[src/rtl/shiftreg_pkg.sv]
// rtl/shiftreg_pkg.sv - shared state encoding and line level for the serial transfer engine
package shiftreg_pkg;

    typedef enum logic [1:0] {
        ST_IDLE  = 2'd0,
        ST_SHIFT = 2'd1,
        ST_PAR   = 2'd2,
        ST_DONE  = 2'd3
    } state_e;

    localparam logic SER_IDLE = 1'b1;

endpackage

[src/rtl/shiftreg_core.sv]
// rtl/shiftreg_core.sv - parametrised load/shift register with serial in-bit and out-bit
//
// Ports:
//   clk, rst_n   clock, asynchronous active-low reset
//   load_i       parallel load of load_data_i (has priority over shift_i)
//   load_data_i  word to load
//   shift_i      shift one place toward the out end, in_bit_i enters at the vacated end
//   in_bit_i     serial bit entering the register
//   data_o       current register contents
//   out_bit_o    bit at the out end (MSB when LSB_FIRST = 0, LSB when LSB_FIRST = 1)
module shiftreg_core #(
    parameter int WIDTH     = 8,
    parameter bit LSB_FIRST = 1'b0
) (
    input  logic             clk,
    input  logic             rst_n,
    input  logic             load_i,
    input  logic [WIDTH-1:0] load_data_i,
    input  logic             shift_i,
    input  logic             in_bit_i,
    output logic [WIDTH-1:0] data_o,
    output logic             out_bit_o
);

    logic [WIDTH-1:0] sr_q;
    logic [WIDTH-1:0] sr_shifted;

    generate
        if (LSB_FIRST) begin : g_lsb
            assign sr_shifted = {in_bit_i, sr_q[WIDTH-1:1]};
            assign out_bit_o  = sr_q[0];
        end else begin : g_msb
            assign sr_shifted = {sr_q[WIDTH-2:0], in_bit_i};
            assign out_bit_o  = sr_q[WIDTH-1];
        end
    endgenerate

    always_ff @(posedge clk or negedge rst_n) begin
        if (!rst_n) begin
            sr_q <= '0;
        end else if (load_i) begin
            sr_q <= load_data_i;
        end else if (shift_i) begin
            sr_q <= sr_shifted;
        end
    end

    assign data_o = sr_q;

endmodule

[src/rtl/shiftreg_xfer.sv]
// rtl/shiftreg_xfer.sv - strobe-timed serial transfer engine, optional odd parity (SHIFTREG_XFER_PARITY_EN)
//
// Loads a WIDTH-bit word via tx_valid/tx_ready, drives it on ser_o one bit per drv_en and
// captures ser_i one bit per smp_en. The received word appears on rx_data with a one-cycle
// rx_valid. Define SHIFTREG_XFER_PARITY_EN to append an odd-parity bit and report rx_perr.
//
// Ports:
//   clk, rst_n          clock, asynchronous active-low reset
//   drv_en, smp_en      drive / sample strobes, synchronous to clk
//   tx_data, tx_valid   word to send and its valid
//   tx_ready            engine idle; word accepted on tx_valid & tx_ready
//   ser_i, ser_o        serial input, registered serial output (idle high)
//   rx_data, rx_valid   received word (held) and its one-cycle valid
//   rx_perr             parity error for rx_data (always 0 without parity)
//   busy                transfer in progress
module shiftreg_xfer
    import shiftreg_pkg::*;
#(
    parameter int WIDTH     = 8,
    parameter bit LSB_FIRST = 1'b0
) (
    input  logic             clk,
    input  logic             rst_n,
    input  logic             drv_en,
    input  logic             smp_en,
    input  logic [WIDTH-1:0] tx_data,
    input  logic             tx_valid,
    output logic             tx_ready,
    input  logic             ser_i,
    output logic             ser_o,
    output logic [WIDTH-1:0] rx_data,
    output logic             rx_valid,
    output logic             rx_perr,
    output logic             busy
);

    localparam int             CW       = $clog2(WIDTH + 1);
    localparam logic [CW-1:0]  CNT_LAST = CW'(WIDTH - 1);

    state_e           state_q, state_d;
    logic [CW-1:0]    cnt_q, cnt_d;
    logic             ser_q, ser_d;
    logic [WIDTH-1:0] rx_data_q, rx_data_d;
    logic             rx_valid_q, rx_valid_d;
    logic             rx_perr_q, rx_perr_d;

    logic             sr_load;
    logic             sr_shift;
    logic [WIDTH-1:0] sr_data;
    logic             sr_out;

`ifdef SHIFTREG_XFER_PARITY_EN
    logic tx_par_q, tx_par_d;
    logic par_rx_q, par_rx_d;
`endif

    shiftreg_core #(
        .WIDTH     (WIDTH),
        .LSB_FIRST (LSB_FIRST)
    ) u_core (
        .clk         (clk),
        .rst_n       (rst_n),
        .load_i      (sr_load),
        .load_data_i (tx_data),
        .shift_i     (sr_shift),
        .in_bit_i    (ser_i),
        .data_o      (sr_data),
        .out_bit_o   (sr_out)
    );

    always_ff @(posedge clk or negedge rst_n) begin
        if (!rst_n) begin
            state_q    <= ST_IDLE;
            cnt_q      <= '0;
            ser_q      <= SER_IDLE;
            rx_data_q  <= '0;
            rx_valid_q <= 1'b0;
            rx_perr_q  <= 1'b0;
`ifdef SHIFTREG_XFER_PARITY_EN
            tx_par_q   <= 1'b0;
            par_rx_q   <= 1'b0;
`endif
        end else begin
            state_q    <= state_d;
            cnt_q      <= cnt_d;
            ser_q      <= ser_d;
            rx_data_q  <= rx_data_d;
            rx_valid_q <= rx_valid_d;
            rx_perr_q  <= rx_perr_d;
`ifdef SHIFTREG_XFER_PARITY_EN
            tx_par_q   <= tx_par_d;
            par_rx_q   <= par_rx_d;
`endif
        end
    end

    always_comb begin
        state_d    = state_q;
        cnt_d      = cnt_q;
        ser_d      = ser_q;
        rx_data_d  = rx_data_q;
        rx_valid_d = 1'b0;
        rx_perr_d  = rx_perr_q;
        sr_load    = 1'b0;
        sr_shift   = 1'b0;
`ifdef SHIFTREG_XFER_PARITY_EN
        tx_par_d   = tx_par_q;
        par_rx_d   = par_rx_q;
`endif
        case (state_q)
            ST_IDLE: begin
                if (tx_valid) begin
                    sr_load = 1'b1;
                    cnt_d   = '0;
                    state_d = ST_SHIFT;
`ifdef SHIFTREG_XFER_PARITY_EN
                    tx_par_d = ~^tx_data;
`endif
                end
            end
            ST_SHIFT: begin
                // ser_d takes the pre-shift out bit, so a coincident smp_en acts drive-first
                if (drv_en) begin
                    ser_d = sr_out;
                end
                if (smp_en) begin
                    sr_shift = 1'b1;
                    // The count saturates at WIDTH-1: that strobe is the last data bit
                    if (cnt_q == CNT_LAST) begin
`ifdef SHIFTREG_XFER_PARITY_EN
                        state_d = ST_PAR;
`else
                        state_d = ST_DONE;
`endif
                    end else begin
                        cnt_d = cnt_q + CW'(1);
                    end
                end
            end
`ifdef SHIFTREG_XFER_PARITY_EN
            ST_PAR: begin
                if (drv_en) begin
                    ser_d = tx_par_q;
                end
                if (smp_en) begin
                    par_rx_d = ser_i;
                    state_d  = ST_DONE;
                end
            end
`endif
            ST_DONE: begin
                // rx_valid is registered alongside rx_data so both change in the same cycle
                rx_data_d  = sr_data;
                rx_valid_d = 1'b1;
`ifdef SHIFTREG_XFER_PARITY_EN
                rx_perr_d  = (par_rx_q != ~^sr_data);
`else
                rx_perr_d  = 1'b0;
`endif
                state_d    = ST_IDLE;
            end
            default: begin
                state_d = ST_IDLE;
            end
        endcase
    end

    assign tx_ready = (state_q == ST_IDLE);
    assign busy     = ~tx_ready;
    assign ser_o    = ser_q;
    assign rx_data  = rx_data_q;
    assign rx_valid = rx_valid_q;
    assign rx_perr  = rx_perr_q;

endmodule

[config.mk]
export PLATFORM = ihp-sg13g2
export DESIGN_NAME = shiftreg_xfer
export DESIGN_NICKNAME = d
export VERILOG_FILES = /design/src/rtl/shiftreg_pkg.sv /design/src/rtl/shiftreg_core.sv /design/src/rtl/shiftreg_xfer.sv
export SDC_FILE = /design/constraint.sdc
export NUM_CORES = 1
export LEC_CHECK = 0
export BUFFER_PORTS_ARGS = -buffer_cell sg13g2_buf_2
export CAP_MARGIN = 20
export CORE_UTILIZATION = 48
export DETAILED_ROUTE_END_ITERATION = 8
export PLACE_DENSITY = 0.89
export SKIP_CTS_REPAIR_TIMING = 1
export SLEW_MARGIN = 20
export SYNTH_ARGS = -nofsm -noshare
export SYNTH_HDL_FRONTEND = slang
export SYNTH_SLANG_ARGS = --single-unit
[constraint.sdc]
create_clock -name clk -period 0.9 [get_ports clk]
set_input_delay 0.045 -clock clk [delete_from_list [all_inputs] [get_ports clk]]
set_output_delay 0.045 -clock clk [all_outputs]
set_load 0.02 [all_outputs]
Word level (Yosys, flattened, before mapping)
Cells that the tools add are included.

Output and inout bits: 13. Logic and storage cells: 36. Input port bits: 14. Register bits after elaboration: 24.

Eq/ne operators: 7. $add $sub $neg: 1. Reductions and logical operators: 6. Muxes and demuxes: 15. Bitwise gates (word level): 1.

Operator list (number): 8-bit 2-to-1 mux (2); 4-bit 2-to-1 mux (3); 2-bit inequality test, second input constant (4); 4-bit case mux with 2 select lines (1); 2-bit 2-to-1 mux (3); 1-bit 2-to-1 mux (5); 4-bit by 1-bit adder with 4-bit output, second input constant (1); 4-bit by 3-bit equality test with 1-bit output, second input constant (1); 2-bit case mux with 2 select lines (1); 4-bit AND reduction (1); 2-bit nonzero test (2); 3-bit AND reduction (1); 2-bit by 1-bit equality test with 1-bit output, second input constant (1); 2-bit equality test, second input constant (1); 2-bit zero test (1); 2-bit AND reduction (1); 1-bit NOT (1).

Logic depth before layout (Yosys ltp)
Gate-level depths: netlist of run 1.

Word-level depth: 4. Depth in mapped cells: 5. Mapped depth without buffers: 4.

Modules after synthesis
A second synthesis of run 1 with hierarchy kept.

Cells, all modules: 89. Area, all modules: 2008.5 um2.

By module, submodules not included: shiftreg_xfer (area an instance 1264.6 um2, seq. area each 783.8 um2, cells each 62, times used 1); shiftreg_core (area an instance 743.9 um2, seq. area each 391.9 um2, cells each 27, times used 1).

Worst setup path after synthesis of run 1
OpenSTA, ideal clock, no wires.

Path kind: register to register. Start: reg state_q[0]. End: reg u_core.sr_q[7], in the netlist u_core.data_o[7]. Library setup time: 0.122 ns. Data arrival time: 0.745 ns. Path buffers: 1. Data required time: 0.778 ns. Path slack: 0.033 ns. Cell stages (with the launch flop): 6. Period minus slack after synthesis: 0.867 ns. Path through: dfrbpq_1 nor2_2 nand2_2 buf_8 mux2_1 mux2_1.

Longest elaborated chain between the ends: 3. Elaborated cells on any way between the ends: 6. Classes of those cells: eq/ne (1); mux (3); reduce/logical (2).

RTL lines: start, declared (RTL line shiftreg_xfer.sv:40) `state_e state_q, state_d;`; start signal, assigned (RTL line shiftreg_xfer.sv:84) `state_q <= state_d;`; 2-bit zero test *; via tx_ready (RTL line shiftreg_xfer.sv:28) `output logic tx_ready,`; 1-bit 2-to-1 mux * (RTL line shiftreg_xfer.sv:110) `case (state_q)`; 8-bit 2-to-1 mux / 2-bit nonzero test (equally long branches); end signal, assigned (RTL line shiftreg_core.sv:42) `sr_q <= load_data_i;`; end signal, assigned (RTL line shiftreg_core.sv:44) `sr_q <= sr_shifted;`; end, declared (RTL line shiftreg_core.sv:25) `logic [WIDTH-1:0] sr_q;`.

Mark *: on every way through the listed nets, which the timed path passes. The rest lies on a longest branch. A chain may end at the register's enable or synchronous reset.

Final worst setup path of run 1
Start: reg state_q[0]. End: reg cnt_q[2].

Longest elaborated chain between the ends: 3. Elaborated cells on any way between the ends: 8. Classes of those cells: eq/ne (4); mux (1); reduce/logical (3).

RTL lines: 2-bit by 1-bit equality test with 1-bit output / 2-bit zero test (equally long branches) (RTL line shiftreg_xfer.sv:110); 2-bit inequality test (no source line) / 2-bit nonzero test (equally long branches); 4-bit AND reduction (no source line); end signal, assigned (RTL line shiftreg_xfer.sv:85) `cnt_q <= cnt_d;`; end, declared (RTL line shiftreg_xfer.sv:41) `logic [CW-1:0] cnt_q, cnt_d;`.

Parallel ways exist; a longest one is shown, timed or not.

==> results.yml, run 1 <==
yosys:
  netlist_instances: 86
  synth-seq-cells: 24
  syn_area_mm2: 0.00198
  synth_top_cell_by_area: "dfrbpq_1"
  ys_seq_area_frac: 0.593
  yosysMostFrequentCell: "dfrbpq_1"
  ys_top_cells_by_count: "dfrbpq_1, mux2_1, nand2_1"
  synthTopCellsByArea: "dfrbpq_1, mux2_1, a21oi_1"
  synth-main-ff-cell: "dfrbpq_1"
  ys_types: 23
  syn-num-nets: 100
  yosys.area.top_type_share: 0.593
  ys_warn_count: 1
  syn_avg_cell_area_um2: 23.1
clock_network:
  cts_buffers: 5
  htree_levels: 2
  clkSinkCount: 24
  clockBufferDepth: 2
  ctsRootBufferMaster: "buf_2"
  cts_tree: "built"
  clkTransAtPathRegs_ps: 70
  clk_latency_ps: 200
timing:
  finClkSkew_ps: 3.82
  slew_headroom: 0.912
  final-setup-viol-count: 0
  fin_crit_ps: 877
  rsz0062_at_grt: "yes"
  fin_crit_sh: 0.975
  drv_fanout: 0
  whs_ps: 24.3
  fmax_ghz: 1.14
  worst_slew_pin_slew_ps: 222
  finalMaxSlewViolations: 0
  finalHoldViolCount: 0
global_routing:
  overflow: 0
  grt_pass1_vias: 816
  antenna_found_initial: 0
  grt_pass1_wl_um: 5340
  groute.usage.overall: 0.0523
  grt_max_degree: 9
min_path:
  min_delay_worst_endpoint: "ser_o"
  worst_hold_startpoint: "drv_en"
  hold_depth: 3
  hp-class: "in2reg"
setup_path:
  rrSetupSlack_ps: 20
  timing.rr.start: "state_q[0]"
  cp.arrival_ps: 960
  path_class: "reg2reg"
  reg2regPathDepth: 5
  r2r-end: "cnt_q[2]"
  endpoint_kind: "register"
  critical_path_required_ps: 990
  crit_path_max_fanout: 5
  startpoint_type: "register"
status:
  status: "complete, no violations"
finish:
  final_cell_area_mm2: 0.00238
  final_layout_size_suffix_gt1_frac: 0.357
  syn2layout_area_growth_pct: 19.8
  nets: 142
  antenna_cells: 0
  fillers: 201
place:
  gp_congestion: 0.477
  post_dp_cell_area_mm2: 0.00226
  port_buffers: 25
  dp_hpwl_um: 2600
die:
  num_rows: 16
  die_x_um: 99.3
  boundaryPins: 27
  dieArea_mm2: 0.00986
  die_h_um: 99.3
  tapCellCount: 0
  initial_core_util: 0.514
  coreArea_mm2: 0.00386
routing:
  firstDrtPassIters: 4
  drt_iter0_drc: 29
  drc: 0
  drt_wl_total_um: 3420
  drt.antenna.violating_nets: 0
  vias_per_cell: 5.92
  route.detailed.wl_per_inst_um: 27.1
  vias: 746
power_and_ir_drop:
  power_density_mw_per_mm2: 1630
  ir_drop_mv: 15.7
  leakage_nw: 108
run:
  maxCapViolCount: 0
## kinds of logic after synthesis
logic type	share of synthesized area
mux	0.231
simple gates	0.0933
flops	0.593
other cells	0.00366
compound gates	0.0393
buf+inv	0.0403
## flip-flops by register name, indices dropped and copies added (netlist names)
register       cells
cnt_q              4
rx_data            8
rx_valid           1
ser_o              1
state_q            2
u_core.data_o      8
## per-layer routing
layer | track usage | routed length (um)
Metal5 | 0 | 0
Metal2 | 0.144 | 1930
Metal3 | 0.0744 | 1390
Metal4 | 0 | 100
## power breakdown
group / total (mW) / switching (mW) / internal [mW]
combinational: 1.25 / 0.539 / 0.710
sequential: 2.30 / 0.216 / 2.09
clock: 0.322 / 0.210 / 0.111
## worst max-delay path: stages, from the launching register on
cell and delay [ps]:
dfrbpq_2 210, mux2_2 160, nand2b_2 90, buf_8 100, o21ai_1 90, nor2b_1 110
## placed cells by master, fill, tap and decap left out, types with 2 or more instances in the layout
master    count
nand2_1       6
dfrbpq_2      2
dfrbpq_1     22
mux2_2        2
mux2_1       23
buf_8         3
inv_1         5
nor2b_1       2
buf_1         9
a21oi_1       5
buf_2        32
nor3_2        2
o21ai_1       2
## stage by stage
step	total power, mW	utilization	TNS [ps]	instances	setup slack, ps
finish	3.87	0.615	0	126	22.9
global route	4.08	0.615	-109	126	-32.8
CTS	3.82	0.598	-66.5	122	-43.5
detailed placement	3.52	0.586	-23.1	117	-21.7
global placement	3.44	0.586	0	117	67.6
floorplan	3.09	-	0	86	33.4
## area by class of cell
class | count | area, um^2 | share of cell area
multi-input combinational | 52 | 735 | 0.309
sequential | 24 | 1180 | 0.497
tie | 1 | 7.26 | 0.00306
timing repair buffer | 39 | 381 | 0.160
inverter | 5 | 27.2 | 0.0115
clock buffer | 5 | 45.4 | 0.0191
## how the worst max path moves through the flow
stage	startpoint	to	slack, ps	cells after the start
after floorplan	state_q[0]	u_core.data_o[7]	30	5
after global placement	state_q[0]	cnt_q[1]	70	5
after detailed placement	state_q[0]	cnt_q[1]	-20	5
after CTS	state_q[0]	cnt_q[1]	-40	5
after global routing	state_q[0]	cnt_q[2]	-30	5
final	state_q[0]	cnt_q[2]	20	5
Note: power is estimated with default switching activity, not from simulation.
==> inputs of run 2 (changes only) <==
- HOLD_SLACK_MARGIN: not set -> 0.03
==> run 2 against run 1 <==
Effect of this change: sequential share of layout area shrank 1.3 points; total power is 0.47% higher; global-route usage did not move; final area is 2.8% higher; routed wire length rose by 2.5%; clock skew grew 1.1 ps; largest cell class unchanged.
==> results.yml, run 2 (synthesis gave the netlist of run 1 again) <==
routing:
  firstDrtPassIters: 4
  wl_metal2_um: 1990
  drt.antenna.violating_nets: 0
  drc: 0
  metal3WireLength_um: 1420
  vias_per_cell: 5.96
  vias: 775
  drt_wl_total_um: 3510
  wl_metal4_um: 99
  route.detailed.wl_per_inst_um: 27.0
  drt_iter0_drc: 38
clock_network:
  cts_buffers: 5
  clkSinkCount: 24
  clk_latency_ps: 200
  clkTransAtPathRegs_ps: 70
  cts_tree: "built"
  htree_levels: 2
  ctsRootBufferMaster: "buf_2"
  clockBufferDepth: 2
place:
  pre_cts_slack_ps: -21.7
  port_buffers: 25
  gp_congestion: 0.477
  dp_hpwl_um: 2600
  dp.cells: 117
die:
  die_x_um: 99.3
  dieArea_mm2: 0.00986
  boundaryPins: 27
  initial_core_util: 0.514
  die_h_um: 99.3
  coreArea_mm2: 0.00386
  tapCellCount: 0
  num_rows: 16
finish:
  seq_area_mm2: 0.00118
  final_layout_size_suffix_gt1_frac: 0.346
  fillers: 198
  syn2layout_area_growth_pct: 23.1
  antenna_cells: 0
  multi_input_area_um2: 735
  nets: 146
  final_cells: 130
  final_cell_mix: "buf_2, mux2_1, dfrbpq_1"
  final_common_cell: "buf_2"
setup_path:
  timing.rr.start: "state_q[1]"
  rrSetupSlack_ps: 20
  cpPeakStageDelay_ps: 230
  endpoint_kind: "register"
  crit_end: "cnt_q[1]"
  cpMostUsedCell: "nor3_2"
  r2r-end: "cnt_q[1]"
  crit_path_max_fanout: 5
  critical_path_required_ps: 960
  cp_slowest_cell: "dfrbpq_2"
  reg2regPathDepth: 5
  path_class: "reg2reg"
  cp.arrival_ps: 940
  crit_start: "state_q[1]"
  path_cells: "buf_1, nand2b_1, nor3_2, nor3_2, a221oi_1"
  startpoint_type: "register"
timing:
  finClkSkew_ps: 4.88
  drv_fanout: 0
  finalMaxSlewViolations: 0
  fin_crit_ps: 885
  rsz0062_at_grt: "yes"
  worst_slew_pin_slew_ps: 222
  fin_crit_sh: 0.983
  slew_headroom: 0.911
  fmax_ghz: 1.13
  postLayoutSetupSlackWorst_ps: 15.5
  final-setup-viol-count: 0
  finalHoldViolCount: 0
run:
  maxCapViolCount: 0
min_path:
  hp-class: "in2reg"
  hold_depth: 3
global_routing:
  grt_max_degree: 9
  grt_pass1_vias: 816
  overflow: 0
  grt_pass1_wl_um: 5340
  antenna_found_initial: 0
  groute.usage.overall: 0.0523
power_and_ir_drop:
  power_density_mw_per_mm2: 1600
  leakage_nw: 105
  ir_drop_mv: 16.9
status:
  status: "complete, no violations"
run 2: cell count changes in the layout (fill, tap and decap cells not counted):
cell / change
dlygate4sd3_1: +4
run 2: final cells by class:
type	count	area share
tie	1	0.00297
sequential	24	0.483
multi-input combinational	52	0.301
inverter	5	0.0112
timing repair buffer	43	0.183
clock buffer	5	0.0186
run 2: metrics by stage:
stage / hold WS (ps) / TNS, ps / cell area [um^2] / util / total power [mW]
5_1_grt: 32.3 / -111 / 2440 / 0.632 / 4.10
6_report: 50.2 / 0 / 2440 / 0.632 / 3.89
3_5_place_dp: 238 / -23.1 / 2260 / 0.586 / 3.52
4_1_cts: 18.4 / -66.5 / 2310 / 0.598 / 3.82
2_1_floorplan: 129 / 0 / 1980 / - / 3.09
3_3_place_gp: 223 / 0 / 2260 / 0.586 / 3.44
run 2: per-layer routing:
layer,global-route usage,vias to the layer above,part of all wire
Metal1,-,405,-
Metal2,0.144,353,0.57
Metal3,0.0744,17,0.40
Metal5,0,-,0
Metal4,0,0,0.028
run 2: how the worst min path moves through the flow:
stage / to / start / slack, ps
floorplan: cnt_q[1] / tx_valid / 130
global placement: cnt_q[1] / tx_valid / 220
detailed placement: rx_data[0] / rst_n / 240
CTS: ser_o / drv_en / 20
global route: u_core.data_o[6] / tx_data[6] / 30
finish: cnt_q[0] / smp_en / 50
run 2: power breakdown:
part	switching, mW	internal [mW]
clock network	0.210	0.111
logic	0.545	0.719
registers	0.220	2.09
run 2: critical path: cells and delay by family (launching register included):
kind,cells,cell delay (ps)
AND/OR/NAND/NOR,3,310
flip-flops,1,230
AO/OA/AOI/OAI,1,110
buffers and inverters,1,90
==> inputs of run 3 (changes only) <==
- CORE_AREA: not set -> 18 18 81 84
- CORE_UTILIZATION: 48 -> not set
- DIE_AREA: not set -> 0 0 99 102
- clock period: 0.9 -> 1.1 ns (I/O delays scaled with it)
==> run 3 against run 2 <==
Effect of this change: combinational power shrank 29%; critical path type is now in2reg; sequential power shrank 19%; register-to-register slack gained 70 ps; utilization shrank 6.3 points; flip-flop and latch count is the same; first-iteration DRC count grew 68%; routed wire length shrank 8.5%; final cell count shrank 7.7%; setup slack gained 59 ps; non-clock buffer count shrank 10.
==> results.yml, run 3 (synthesis gave the netlist of run 1 again) <==
routing:
  drt_iter0_drc: 64
  route.detailed.wl_per_inst_um: 26.8
  drt.antenna.violating_nets: 0
  drt_wl_total_um: 3210
  vias: 712
  drc: 0
  vias_per_cell: 5.93
  firstDrtPassIters: 4
timing:
  finalSetupTns_ps: 0
  finClkSkew_ps: 5.70
  fin_crit_sh: 0.933
  postLayoutSetupSlackWorst_ps: 74.2
  rsz0062_at_grt: "no"
  fmax_ghz: 0.975
  fin_crit_ps: 1030
  finalHoldViolCount: 0
  final-setup-viol-count: 0
  whs_ps: 44.5
  worst_slew_pin_slew_ps: 213
  drv_fanout: 0
  finalMaxSlewViolations: 0
  slew_headroom: 0.915
global_routing:
  grt_pass1_vias: 767
  antenna_found_initial: 0
  overflow: 0
  groute.usage.overall: 0.0490
  grt_max_degree: 9
  grt_pass1_wl_um: 5110
finish:
  nets: 136
  final_cell_mix: "buf_2, dfrbpq_1, mux2_1"
  antenna_cells: 0
  syn2layout_area_growth_pct: 15.1
  final_common_cell: "buf_2"
  final_cell_area_mm2: 0.00228
  final_layout_size_suffix_gt1_frac: 0.317
  final_cells: 120
clock_network:
  ctsRootBufferMaster: "buf_2"
  cts_tree: "built"
  clkTransAtPathRegs_ps: 70
  cts_buffers: 5
  htree_levels: 2
  clk_latency_ps: 200
  clockBufferDepth: 2
  clkSinkCount: 24
place:
  pre_cts_slack_ps: 121
  post_dp_cell_area_mm2: 0.00220
  gp_congestion: 0.490
  dp.cells: 113
  dp_hpwl_um: 2600
  port_buffers: 25
setup_path:
  path_class: "in2reg"
  timing.rr.start: "state_q[0]"
  crit_start: "tx_valid"
  cp.arrival_ps: 1110
  critical_path_required_ps: 1180
  endpoint_kind: "register"
  startpoint_type: "input port"
  crit_path_max_fanout: 8
die:
  coreArea_mm2: 0.00401
  tapCellCount: 0
  initial_core_util: 0.495
  die_x_um: 99
  die_h_um: 102
  num_rows: 17
  boundaryPins: 27
  dieArea_mm2: 0.0101
power_and_ir_drop:
  ir_drop_mv: 6.81
  leakage_nw: 123
  power_density_mw_per_mm2: 1330
status:
  status: "complete, no violations"
run:
  maxCapViolCount: 0
min_path:
  hp-class: "in2reg"
  worst_hold_startpoint: "drv_en"
## run 3: cell count changes in the layout (fill, tap and decap cells not counted), sizes merged
cell	delta
buf	-8
dlygate4sd3	-2
## run 3: critical path, stage by stage
cell and delay, ps:
dlygate4sd3_1 340, buf_2 90, mux2_2 120, nand2b_2 150, buf_2 140, o21ai_1 90
nor2b_1 110
## run 3: per-stage QoR
step	util	power, mW
3_3_place_gp	0.550	2.76
3_5_place_dp	0.550	2.81
4_1_cts	0.561	3.07
6_report	0.569	3.04
2_1_floorplan	-	2.53
5_1_grt	0.569	3.21
## run 3: report_power, final
| group | internal [mW] | switching (mW) | total, mW |
|---|---|---|---|
| clock network | 0.0911 | 0.173 | 0.264 |
| logic | 0.503 | 0.397 | 0.900 |
| registers | 1.70 | 0.176 | 1.88 |
| total | 2.30 | 0.746 | 3.04 |
## run 3: path summary, 6_finish.rpt
kind / cells past startpoint / slack (ps) / endpoint
worst max-delay path: 7 / 70 / cnt_q[2]
worst min-delay path: 3 / 40 / ser_o
worst max register to register: 5 / 90 / cnt_q[2]
worst min register to register: 2 / 300 / ser_o
max in group asynchronous: 2 / 740 / rx_data[6]
min in group asynchronous: 1 / 70 / rx_data[0]
## run 3: cell type report
type | count | area (um^2)
Clock buffer | 5 | 45.4
Fill cell | 203 | 1730
Inverter | 5 | 27.2
Multi-Input combinational cell | 52 | 720
Sequential cell | 24 | 1180
Tie cell | 1 | 7.26
Timing Repair Buffer | 33 | 307
## run 3: metal layers
layer	wire (um)	up-vias	track usage
Metal4	80	0	0
Metal3	1290	20	0.0699
Metal2	1840	307	0.133
Metal5	0	-	0
Metal1	-	385	-
